### src/rtl/move_replay_buffer_pkg.sv
// Shared definitions for the move replay buffer: move codes and FSM states.
package move_replay_buffer_pkg;

  // Move codes as written by the producer and replayed to the consumer.
  localparam logic [1:0] MV_XM = 2'b00;  // X - 1
  localparam logic [1:0] MV_YP = 2'b01;  // Y + 1
  localparam logic [1:0] MV_YM = 2'b10;  // Y - 1
  localparam logic [1:0] MV_XP = 2'b11;  // X + 1

  typedef enum logic [1:0] {
    ST_IDLE  = 2'd0,
    ST_LOAD  = 2'd1,
    ST_DRAIN = 2'd2,
    ST_FIN   = 2'd3
  } state_t;

endpackage

### src/rtl/move_fifo.sv
// DEPTH x 2 show-ahead FIFO holding move codes. Pointers wrap modulo DEPTH;
// the storage array itself is never reset.
module move_fifo #(
  parameter int DEPTH = 16
) (
  input  logic                     clk,
  input  logic                     rst,
  input  logic                     clr,
  input  logic                     wr_en,
  input  logic [1:0]               wr_data,
  input  logic                     rd_en,
  output logic [1:0]               rd_data,
  output logic [$clog2(DEPTH):0]   count,
  output logic                     full,
  output logic                     empty
);

  localparam int AW = $clog2(DEPTH);

  logic [1:0]  mem [DEPTH];
  logic [AW-1:0] wr_ptr_q, wr_ptr_d;
  logic [AW-1:0] rd_ptr_q, rd_ptr_d;
  logic [AW:0]   count_q, count_d;
  logic          do_wr;
  logic          do_rd;

  assign full    = (count_q == (AW+1)'(DEPTH));
  assign empty   = (count_q == (AW+1)'(0));
  assign count   = count_q;
  assign rd_data = mem[rd_ptr_q];
  assign do_wr   = wr_en && !full && !clr;
  assign do_rd   = rd_en && !empty && !clr;

  // Next-state for pointers and occupancy; clr restarts an empty buffer.
  always_comb begin
    wr_ptr_d = wr_ptr_q;
    rd_ptr_d = rd_ptr_q;
    count_d  = count_q;
    if (clr) begin
      wr_ptr_d = AW'(0);
      rd_ptr_d = AW'(0);
      count_d  = (AW+1)'(0);
    end else begin
      if (do_wr) begin
        wr_ptr_d = wr_ptr_q + AW'(1);
      end else begin
        wr_ptr_d = wr_ptr_q;
      end
      if (do_rd) begin
        rd_ptr_d = rd_ptr_q + AW'(1);
      end else begin
        rd_ptr_d = rd_ptr_q;
      end
      count_d = count_q + (AW+1)'(do_wr) - (AW+1)'(do_rd);
    end
  end

  // Pointer and occupancy registers.
  always_ff @(posedge clk) begin
    if (rst) begin
      wr_ptr_q <= AW'(0);
      rd_ptr_q <= AW'(0);
      count_q  <= (AW+1)'(0);
    end else begin
      wr_ptr_q <= wr_ptr_d;
      rd_ptr_q <= rd_ptr_d;
      count_q  <= count_d;
    end
  end

  // Storage write; contents are don't-care until written.
  always_ff @(posedge clk) begin
    if (do_wr) begin
      mem[wr_ptr_q] <= wr_data;
    end
  end

endmodule

### src/rtl/move_replay_buffer.sv
// Records a path of moves, then replays them in order while tracking the
// (x,y) position reached before each presented move.
module move_replay_buffer
  import move_replay_buffer_pkg::*;
#(
  parameter int DEPTH = 16,
  parameter int CW    = 4
) (
  input  logic                   clk,
  input  logic                   rst,
  input  logic                   start,
  input  logic                   wr_en,
  input  logic [1:0]             wr_dir,
  input  logic                   wr_last,
  input  logic                   out_ready,
  output logic                   out_valid,
  output logic [1:0]             out_dir,
  output logic [CW-1:0]          out_x,
  output logic [CW-1:0]          out_y,
  output logic [$clog2(DEPTH):0] count,
  output logic                   full,
  output logic                   empty,
  output logic                   overflow,
  output logic                   done
);

  state_t        state_q, state_d;
  logic [CW-1:0] x_q, x_d;
  logic [CW-1:0] y_q, y_d;
  logic [1:0]    last_dir_q, last_dir_d;
  logic          overflow_q, overflow_d;
  logic          done_q, done_d;
  logic          fifo_clr;
  logic          fifo_wr;
  logic          handshake;
  logic [1:0]    head_dir;

  move_fifo #(.DEPTH(DEPTH)) u_fifo (
    .clk     (clk),
    .rst     (rst),
    .clr     (fifo_clr),
    .wr_en   (fifo_wr),
    .wr_data (wr_dir),
    .rd_en   (handshake),
    .rd_data (head_dir),
    .count   (count),
    .full    (full),
    .empty   (empty)
  );

  assign out_valid = (state_q == ST_DRAIN) && !empty;
  assign handshake = out_valid && out_ready;
  // Between handshakes out_dir shows the head; otherwise it keeps the last move consumed.
  assign out_dir   = out_valid ? head_dir : last_dir_q;
  assign out_x     = x_q;
  assign out_y     = y_q;
  assign overflow  = overflow_q;
  assign done      = done_q;

  // FSM next state, write gating, overflow flag and position tracking.
  always_comb begin
    state_d    = state_q;
    x_d        = x_q;
    y_d        = y_q;
    last_dir_d = last_dir_q;
    overflow_d = overflow_q;
    done_d     = 1'b0;
    fifo_clr   = 1'b0;
    fifo_wr    = 1'b0;
    case (state_q)
      ST_IDLE: begin
        if (start) begin
          state_d    = ST_LOAD;
          fifo_clr   = 1'b1;
          x_d        = CW'(0);
          y_d        = CW'(0);
          last_dir_d = MV_XM;
          overflow_d = 1'b0;
        end else begin
          state_d = ST_IDLE;
        end
      end
      ST_LOAD: begin
        if (wr_en) begin
          if (full) begin
            overflow_d = 1'b1;
          end else begin
            fifo_wr = 1'b1;
          end
          if (wr_last) begin
            state_d = ST_DRAIN;
          end else begin
            state_d = ST_LOAD;
          end
        end else begin
          state_d = ST_LOAD;
        end
      end
      ST_DRAIN: begin
        if (handshake) begin
          last_dir_d = head_dir;
          // Position arithmetic wraps naturally at CW bits.
          case (head_dir)
            MV_XM:   x_d = x_q - CW'(1);
            MV_YP:   y_d = y_q + CW'(1);
            MV_YM:   y_d = y_q - CW'(1);
            MV_XP:   x_d = x_q + CW'(1);
            default: x_d = x_q;
          endcase
        end else if (empty) begin
          state_d = ST_FIN;
          done_d  = 1'b1;
        end else begin
          state_d = ST_DRAIN;
        end
      end
      ST_FIN: begin
        state_d = ST_IDLE;
      end
      default: begin
        state_d = ST_IDLE;
      end
    endcase
  end

  // Control, position and flag registers; rst wins over everything.
  always_ff @(posedge clk) begin
    if (rst) begin
      state_q    <= ST_IDLE;
      x_q        <= CW'(0);
      y_q        <= CW'(0);
      last_dir_q <= MV_XM;
      overflow_q <= 1'b0;
      done_q     <= 1'b0;
    end else begin
      state_q    <= state_d;
      x_q        <= x_d;
      y_q        <= y_d;
      last_dir_q <= last_dir_d;
      overflow_q <= overflow_d;
      done_q     <= done_d;
    end
  end

endmodule
### config.mk
export PLATFORM = ihp-sg13g2
export DESIGN_NAME = move_replay_buffer
export DESIGN_NICKNAME = d
export VERILOG_FILES = /design/src/rtl/move_replay_buffer_pkg.sv /design/src/rtl/move_fifo.sv /design/src/rtl/move_replay_buffer.sv
export SDC_FILE = /design/constraint.sdc
export NUM_CORES = 1
export LEC_CHECK = 0
export ABC_AREA = 1
export BUFFER_PORTS_ARGS = -buffer_cell sg13g2_buf_4
export CORE_MARGIN = 22
export CORE_UTILIZATION = 33
export DETAILED_ROUTE_END_ITERATION = 7
export RECOVER_POWER = 50
export SLEW_MARGIN = 10
export SYNTH_ARGS = -nofsm -noshare
export SYNTH_HDL_FRONTEND = slang
export SYNTH_SLANG_ARGS = --single-unit
export TNS_END_PERCENT = 30
### constraint.sdc
create_clock -name clk -period 3.97 [get_ports clk]
set_input_delay 0 -clock clk [delete_from_list [all_inputs] [get_ports clk]]
set_output_delay 0 -clock clk [all_outputs]
set_load 0.03 [all_outputs]
==> results.yml, run 1 <==
synth:
  synth_top_area_share_pct: 51.1
  synth_seq_cells: 63
  post_synth_xor_area_fraction_pct: 2.40
  synth_area_mm2: 0.00604
  synth.avg_cell_area_um2: 14.5
  yosys_warnings: 1
  yosysUniqueCellTypes: 27
  synth_compound_area_share_pct: 11.0
  muxShareOfSynthArea_pct: 0.331
  synth_common_cells: "nand2_1 (102), dfrbpq_1 (63), inv_1 (46)"
  synth_comb_area_leader: "simple AND/OR/NAND/NOR gates"
  synthTopCellsByArea: "dfrbpq_1 (51%), nand2_1 (12%), o21ai_1 (6.2%), inv_1 (4.1%), a21oi_1 (3.9%)"
  synth.most_common_cell: "nand2_1"
  synth-main-ff-cell: "dfrbpq_1"
  yosysTopAreaCell: "dfrbpq_1"
  synth_seq_area_share_pct: 51.1
  synthCells: 415
  synthSimpleGateAreaFrac_pct: 28.4
worst_setup_path:
  critPathKind: "reg -> reg"
  crit_slowest_cell: "nand2_1"
  critPathLaunchType: "register"
  worstPathMaxFanout: 6
  critPathTopFamily: "simple AND/OR/NAND/NOR gates"
  end_kind: "register"
  cp_common_cell: "nor2_1"
  max_stage_delay_ns: 0.25
  worst_ep_arrival_time_ns: 2.12
  crit_required_ns: 4.19
  cp_cell_sequence: "nor3_1 > nand2_1 > nor2_1 > nor2_1 > nand2_1 > nor2_1 > xnor2_1 > nand2_2 > o21ai_1 > nand2_1 > o21ai_1 > xnor2_1 > nor2_1"
  crit_buf_inv: 0
job:
  cap_violations: 0
finish:
  diodes: 0
  layout.nets: 541
  layout-drive-gt1-share_pct: 6.77
  syn2layout_area_growth_pct: 19.2
  final_area_mm2: 0.00719
global_routing:
  grt_util_metal2_pct: 12.3
  grt.total_usage_pct: 4.68
  grt_antenna_before_repair: 0
  overflow: 0
  grt_pass1_wl_mm: 16.7
  grt_use_metal4_pct: 0.115
  grt_start_max_net_pins: 17
  metal3_usage_pct: 6.96
  grt_pass1_vias: 2784
  grt-busiest-layer: "Metal2"
clocking:
  path_clk_slew_ns: 0.03
  clock_path_buffers: 2
  cts_buffers: 17
  clkSinkCount: 63
  clock_latency_ns: 0.34
  cts_tree: "done"
  htree_levels: 4
  cts_setup_buffers: 0
  cts.root.buffer_cell: "buf_4"
  ctsResizeCount: 0
detailed_routing:
  wl_per_cell_um: 19.4
  wl_mm: 10.3
  viasPerCell: 5.37
  vias: 2855
  first_pass_iters: 4
  ant_nets: 0
  drc_errors: 0
  drt-initial-drc-count: 110
timing:
  slew_viol_final: 0
  max_freq_ghz: 0.527
  setup_viol: 0
  period_share_pct: 47.8
  fin_worst_skew_ns: 0.00935
  worst_pin_slew_ns: 0.367
  hold_ws_ns: 0.0484
  tns_ns: 0
  rsz0062_at_grt: "false"
  hold_viol: 0
  drv_fanout: 1
  period_needed_ns: 1.90
  slew_headroom_pct: 85.3
pwr:
  pwr-share-clk_pct: 32.7
  p_int_mw: 1.22
  pwr-share-comb_pct: 7.3
  power_density_mw_per_mm2: 205
  vdd_ir_drop_max_mv: 3.64
  swShare_pct: 16.9
  p_leak_nw: 690
  p_seq_share_pct: 60.0
  power.switching_uw: 249
floorplan:
  pin_count: 28
  die_h_um: 179
  die_width_um: 179
  core_mm2: 0.0178
  rows: 35
  tap_cells: 0
  initial_core_util_pct: 33.8
  die-area_mm2: 0.0321
outcome:
  outcome: "finished with violations"
  violations: "fanout limit"
hold_path:
  hp-class: "in -> reg"
placement:
  dp_hpwl_mm: 8.02
  port_buffers: 27
  place_area_mm2: 0.00683
  place.gp.congestion: 0.458
[flip-flops by register name, indices dropped and copies added (netlist names), named ones only]
signal / cells
out_y: 4
u_fifo.mem: 32
overflow: 1
out_x: 4
u_fifo.count: 5
u_fifo.rd_ptr_q: 4
state_q: 2
last_dir_q: 2
done: 1
u_fifo.wr_ptr_q: 4
[layer usage]
metal | wire length (µm) | vias to the layer above | share of wire, %
Metal2 | 5710 | 1238 | 55
Metal3 | 4220 | 70 | 41
Metal4 | 406 | 0 | 3.9
Metal5 | 0 | - | 0
Metal1 | - | 1547 | -
[cell usage in the layout (no fill, tap or decap), types with 3 or more instances in the layout]
cell           count
tiehi             63
dlygate4sd3_1      7
nand3b_1           3
o21ai_1           41
nor3_1            15
nand3_1           25
buf_4             10
nor2_1            34
nand2b_1          15
buf_1             28
inv_2              4
xnor2_1            3
nor2b_1            8
a21oi_1           26
inv_1             47
dfrbpq_1          63
buf_8             16
nand2_1          104
xor2_1             7
[final cells by class]
cell class	instances	area [µm²]
Sequential cell	63	3090
Timing Repair Buffer	45	463
Clock inverter	1	5.44
Clock buffer	17	392
Tie cell	63	457
Fill cell	1139	10700
Inverter	50	279
Multi-Input combinational cell	293	2510
[power by group through the flow]
stage	Clock (mW)	Combinational [mW]	Sequential, mW
detailed placement	0	0.103	0.892
floorplan	0	0.0759	0.892
finish	0.481	0.107	0.883
global route	0.518	0.122	0.884
global placement	0	0.100	0.892
CTS	0.492	0.108	0.883
[final timing paths]
kind / to / cells past startpoint / startpoint / slack, ns
max reg2reg: u_fifo.count[4] / 13 / u_fifo.count[2] / 2.07
min: overflow / 6 / start / 0.05
min reg2reg: u_fifo.mem[12][0] / 2 / u_fifo.mem[12][0] / 0.29
max: u_fifo.count[4] / 13 / u_fifo.count[2] / 2.07
[repair_timing]
| item | 4_1_cts | 5_1_grt |
|---|---|---|
| hold endpoints to repair | 21 | 0 |
| endpoints found under the setup margin | 0 | 0 |
| hold buffers | 7 | 0 |
[worst min-delay path: cells and delay by family]
family	cells	cell delay, ns
buffers and inverters	2	0.12
AND/OR/NAND/NOR	2	0.07
AO/OA/AOI/OAI	2	0.17
[cell families after synthesis]
logic type             count (synthesis)
AND/OR/NAND/NOR                      211
AO/OA/AOI/OAI                         71
flip-flops                            63
buffers and inverters                 58
XOR/XNOR                              10
multiplexers                           1
other                                  1
[through the flow]
step           std cells  setup slack [ns]  util, %  total power, mW
2_1_floorplan        477              2.33        -            0.968
3_3_place_gp         507              2.36     38.3            0.992
3_5_place_dp         507              2.33     38.3            0.995
4_1_cts              532              2.31     41.2             1.48
5_1_grt              532              1.78     40.3             1.52
6_report             532              2.07     40.3             1.47
Note: power is estimated with default switching activity, not from simulation.
==> inputs of run 2 (changes only) <==
--- a/config.mk
+++ b/config.mk
@@ -5,7 +5,7 @@
 export SDC_FILE = /design/constraint.sdc
 export NUM_CORES = 1
 export LEC_CHECK = 0
-export ABC_AREA = 1
+export ABC_AREA = 0
 export BUFFER_PORTS_ARGS = -buffer_cell sg13g2_buf_4
 export CORE_MARGIN = 22
 export CORE_UTILIZATION = 33
==> constraint.sdc (replaced) <==
create_clock -name clk -period 2 [get_ports clk]
set_input_delay 0 -clock clk [delete_from_list [all_inputs] [get_ports clk]]
set_output_delay 0 -clock clk [all_outputs]
set_load 0.03 [all_outputs]
==> results.yml, run 2 <==
outcome:
  outcome: "finished with violations"
  violations: "fanout limit"
timing:
  tns_ns: 0
  setup_viol: 0
  slew_viol_final: 0
  slew_headroom_pct: 88.0
  period_share_pct: 81.3
  period_needed_ns: 1.63
  drv_fanout: 1
  max_freq_ghz: 0.615
  rsz0062_at_grt: "false"
  fin_worst_skew_ns: 0.00220
  hold_ws_ns: 0.201
  hold_viol: 0
  worst_pin_slew_ns: 0.300
detailed_routing:
  ant_nets: 0
  wl_metal2_mm: 4.67
  drt-initial-drc-count: 73
  metal3_length_mm: 3.96
  viasPerCell: 5.36
  wl_mm: 8.69
  wl_per_cell_um: 22.0
  wl_metal4_um: 61
  vias: 2116
  drc_errors: 0
  first_pass_iters: 4
floorplan:
  tap_cells: 0
  die_h_um: 177
  initial_core_util_pct: 34.1
  pin_count: 28
  rows: 34
  die_width_um: 177
  core_mm2: 0.0170
  die-area_mm2: 0.0312
hold_path:
  min_from: "rst"
  holdPathStages: 3
  min_to: "state_q[1]"
  hp-class: "in -> reg"
pwr:
  power_density_mw_per_mm2: 418
  vdd_ir_drop_max_mv: 3.24
  p_leak_nw: 660
finish:
  instances_no_fill: 395
  largest_reg_flops: 32
  final_cell_mix: "dfrbpq_1 (63), tiehi (63), mux2_1 (39), nor2_1 (27), buf_1 (27)"
  layout-drive-gt1-share_pct: 8.86
  syn2layout_area_growth_pct: 20.2
  diodes: 0
  layout.nets: 404
  nFillCells: 1049
  max_flop_register: "u_fifo.mem"
worst_setup_path:
  r2r_cells: 7
  reg2reg_slack_ns: 0.37
  critPathLaunchType: "register"
  max_stage_delay_ns: 0.26
  cp_cell_sequence: "nor2b_1 > nand2_1 > nor2_1 > inv_1 > nor3_1 > and3_1 > mux2_1"
  critPathKind: "reg -> reg"
  crit_slowest_cell: "nor2_1"
  r2r-start: "state_q[0]"
  r2r_end: "u_fifo.mem[12][0]"
  worstPathMaxFanout: 7
  crit_required_ns: 2.21
  worst_ep_arrival_time_ns: 1.84
  end_kind: "register"
global_routing:
  grt.total_usage_pct: 4.06
  grt_antenna_before_repair: 0
  grt_pass1_wl_mm: 14.0
  grt_pass1_vias: 2291
  overflow: 0
  grt_start_max_net_pins: 17
clocking:
  cts_buffers: 17
  path_clk_slew_ns: 0.03
  cts_setup_buffers: 0
  clock_latency_ns: 0.33
  htree_levels: 4
  clkSinkCount: 63
  cts.root.buffer_cell: "buf_4"
  clock_path_buffers: 2
  cts_tree: "done"
synth:
  synthTopCellsByArea: "dfrbpq_1 (53%), mux2_1 (12%), mux4_1 (5.2%), nor2_1 (3.2%), nand2_1 (2.9%)"
  yosys_warnings: 1
  synth_common_cells: "dfrbpq_1 (63), mux2_1 (39), nor2_1 (26)"
  synth-main-ff-cell: "dfrbpq_1"
  yosysTopAreaCell: "dfrbpq_1"
  synth.most_common_cell: "dfrbpq_1"
  synth_seq_cells: 63
  synth_top_area_share_pct: 53.1
  synth_area_mm2: 0.00581
  yosysUniqueCellTypes: 34
  synthCells: 278
  synth.avg_cell_area_um2: 20.9
  synth_seq_area_share_pct: 53.1
job:
  cap_violations: 0
placement:
  port_buffers: 27
  dp_cells: 367
  place.gp.congestion: 0.467
  dp_hpwl_mm: 6.66
[run 2: layout make-up]
cell class / instances / area, µm² / share of cell area, %
clock inverter: 1 / 5.44 / 0.0780
timing repair buffer: 46 / 490 / 7.02
sequential: 63 / 3090 / 44.2
inverter: 9 / 49.0 / 0.702
tie: 63 / 457 / 6.55
multi-input combinational: 196 / 2500 / 35.8
clock buffer: 17 / 392 / 5.61
[run 2: worst max-delay path by stage]
stage,slack [ns],end,from,depth (start not counted)
finish,0.37,u_fifo.mem[12][0],state_q[0],7
global route,0.22,u_fifo.mem[13][1],state_q[0],7
CTS,0.44,out_dir[1],register,5
detailed placement,0.45,out_y[2],register,7
global placement,0.48,out_y[2],register,7
floorplan,0.56,u_fifo.mem[12][0],u_fifo.count[0],7
[run 2: metrics by stage]
| stage | utilization [%] | worst slack, ns | instance area (µm²) | power [mW] |
|---|---|---|---|---|
| finish | 41.0 | 0.373 | 6980 | 2.92 |
| global route | 41.0 | 0.221 | 6980 | 3.02 |
| CTS | 41.9 | 0.436 | 7130 | 2.95 |
| detailed placement | 38.6 | 0.454 | 6570 | 1.99 |
| global placement | 38.6 | 0.476 | 6570 | 1.98 |
| floorplan | - | 0.564 | 6260 | 1.93 |
[run 2: kinds of logic (layout without fill, tap and decap cells)]
group / after synthesis / in the layout / synth area share, %
simple gates: 103 / 103 / 15.4
flops: 63 / 63 / 53.1
mux: 53 / 53 / 19.5
compound gates: 21 / 21 / 3.71
xor+xnor: 19 / 19 / 4.75
buf+inv: 18 / 73 / 3.34
other cells: 1 / 63 / 0.125
[run 2: power by group]
| part | switching, mW | internal (mW) | total (mW) |
|---|---|---|---|
| Combinational | 0.112 | 0.110 | 0.222 |
| Clock | 0.338 | 0.603 | 0.942 |
| Sequential | 0.0131 | 1.74 | 1.76 |
| Total | 0.463 | 2.46 | 2.92 |
[run 2: timing repair]
item | CTS | global route
resized for setup | 0 | 0
hold buffers | 10 | 0
hold endpoints to repair | 18 | 0
[run 2: worst max-delay path: cells and delay by family (launching register included)]
family                 cells  cell delay [ns]
AND/OR/NAND/NOR            5             1.05
flip-flops                 1             0.20
multiplexers               1             0.17
buffers and inverters      1             0.10
[run 2: routing by layer]
| metal | global-route usage, % | up-vias | share of wire (%) |
|---|---|---|---|
| Metal1 | - | 1192 | - |
| Metal2 | 9.96 | 906 | 54 |
| Metal3 | 6.68 | 18 | 46 |
| Metal4 | 0 | 0 | 0.70 |
| Metal5 | 0 | - | 0 |
==> inputs of run 3 (changes only) <==
==> constraint.sdc (replaced) <==
create_clock -name clk -period 1.5 [get_ports clk]
set_input_delay 0 -clock clk [delete_from_list [all_inputs] [get_ports clk]]
set_output_delay 0 -clock clk [all_outputs]
set_load 0.03 [all_outputs]
==> results.yml, run 3 (synthesis results as in run 2) <==
placement:
  place.gp.congestion: 0.466
  dp_hpwl_mm: 6.95
  place_area_mm2: 0.00666
  port_buffers: 27
floorplan:
  pin_count: 28
  die_width_um: 177
  die-area_mm2: 0.0312
  die_h_um: 177
  core_mm2: 0.0170
  rows: 34
  tap_cells: 0
  initial_core_util_pct: 34.1
finish:
  final_cell_mix: "tiehi (63), dfrbpq_1 (60), mux2_1 (39), buf_1 (38), nor2_1 (26)"
  max_flop_register: "u_fifo.mem"
  final_util_pct: 41.8
  final_area_mm2: 0.00713
  layout-drive-gt1-share_pct: 11.0
  final_common_cell: "tiehi"
  syn2layout_area_growth_pct: 22.7
  layout.nets: 417
  largest_reg_flops: 32
  diodes: 0
worst_setup_path:
  critPathKind: "reg -> reg"
  cp_common_cell: "mux2_1"
  cp-endpoint: "out_y[2]"
  critPathLaunchType: "register"
  worst_ep_arrival_time_ns: 1.69
  max_stage_delay_ns: 0.26
  crit_required_ns: 1.71
  worstPathMaxFanout: 5
  r2r_end: "out_y[2]"
  crit_slowest_cell: "mux4_1"
  r2r_cells: 8
  cp_cell_sequence: "mux4_1 > mux2_1 > mux2_2 > buf_2 > nor2b_2 > mux2_1 > xnor2_1 > a21o_1"
  reg2reg_slack_ns: 0.03
  end_kind: "register"
pwr:
  vdd_ir_drop_max_mv: 17.7
  power_density_mw_per_mm2: 554
  p_leak_nw: 651
clocking:
  cts_buffers: 17
  htree_levels: 4
  cts_tree: "done"
  cts.root.buffer_cell: "buf_4"
  clock_path_buffers: 2
  clkSinkCount: 63
  path_clk_slew_ns: 0.03
  clock_latency_ns: 0.33
timing:
  setup_viol: 0
  slew_viol_final: 0
  slew_headroom_pct: 88.5
  period_share_pct: 98.2
  fin_worst_skew_ns: 0.00343
  hold_viol: 0
  period_needed_ns: 1.47
  max_freq_ghz: 0.679
  rsz0062_at_grt: "true"
  tns_ns: 0
  drv_fanout: 1
  worst_pin_slew_ns: 0.289
outcome:
  outcome: "finished with violations"
  violations: "fanout limit"
detailed_routing:
  wl_metal2_mm: 5.00
  wl_mm: 9.05
  vias: 2176
  wl_metal4_um: 137
  ant_nets: 0
  metal3_length_mm: 3.91
  viasPerCell: 5.33
  drc_errors: 0
  wl_per_cell_um: 22.2
  drt-initial-drc-count: 86
  first_pass_iters: 4
job:
  cap_violations: 0
hold_path:
  hp-class: "in -> reg"
global_routing:
  grt.total_usage_pct: 4.15
  overflow: 0
  grt_pass1_wl_mm: 14.4
  grt_pass1_vias: 2356
  grt_start_max_net_pins: 17
  grt_antenna_before_repair: 0
==> run 3: cell count changes in the layout (fill, tap and decap cells not counted), sizes merged <==
cell	before	now
buf	53	68
dlygate4sd3	10	8
==> run 3: layout make-up <==
type / count / area, µm²
clock buffers: 17 / 392
clock inverters: 1 / 5.44
fillers: 1050 / 9900
inverters: 9 / 49.0
multi-input cells: 196 / 2510
flip-flops and latches: 63 / 3090
tie cells: 63 / 457
repair buffers: 59 / 617
==> run 3: critical path, delay by kind of cell (launching register included) <==
kind | cells | cell delay, ns
multiplexers | 4 | 0.69
flip-flops | 1 | 0.25
AO/OA/AOI/OAI | 1 | 0.12
buffers and inverters | 1 | 0.10
AND/OR/NAND/NOR | 1 | 0.10
XOR/XNOR | 1 | 0.09
==> run 3: worst min-delay path by stage <==
stage	depth (start not counted)	startpoint	to	slack [ns]
after global routing	4	out_ready	last_dir_q[0]	0.03
after global placement	2	rst	state_q[0]	0.16
after CTS	4	out_ready	last_dir_q[0]	0.004
final	4	out_ready	last_dir_q[0]	0.01
after detailed placement	2	rst	state_q[0]	0.16
after floorplan	1	rst	last_dir_q[0]	0.05
==> run 3: stage by stage <==
stage,hold slack (ns),worst slack [ns],cells,power [mW]
global placement,0.161,0.0234,379,2.66
floorplan,0.0527,0.0641,340,2.58
global route,0.0277,-0.0407,408,4.09
CTS,0.00379,0.00434,406,3.95
detailed placement,0.158,-0.0477,379,2.66
finish,0.0144,0.0267,408,3.95
==> run 3: where the power goes <==
| group | switching [mW] | total, mW | internal [mW] |
|---|---|---|---|
| registers | 0.0175 | 2.34 | 2.33 |
| logic | 0.160 | 0.348 | 0.188 |
| clock network | 0.455 | 1.26 | 0.803 |
==> run 3: layer usage <==
| metal | GRT usage (%) | part of all wire [%] | vias up |
|---|---|---|---|
| Metal5 | 0 | 0 | - |
| Metal4 | 0 | 1.5 | 0 |
| Metal3 | 6.66 | 43 | 26 |
| Metal2 | 10.4 | 55 | 930 |
| Metal1 | - | - | 1220 |
==> run 3: repair_timing <==
| action | 4_1_cts | 5_1_grt |
|---|---|---|
| gates resized for setup | 4 | 5 |
| endpoints found under the hold margin | 11 | 0 |
| setup endpoints to repair | 6 | 7 |
| setup buffers | 1 | 2 |
| hold buffers | 8 | 0 |
| pin swaps | 0 | 2 |
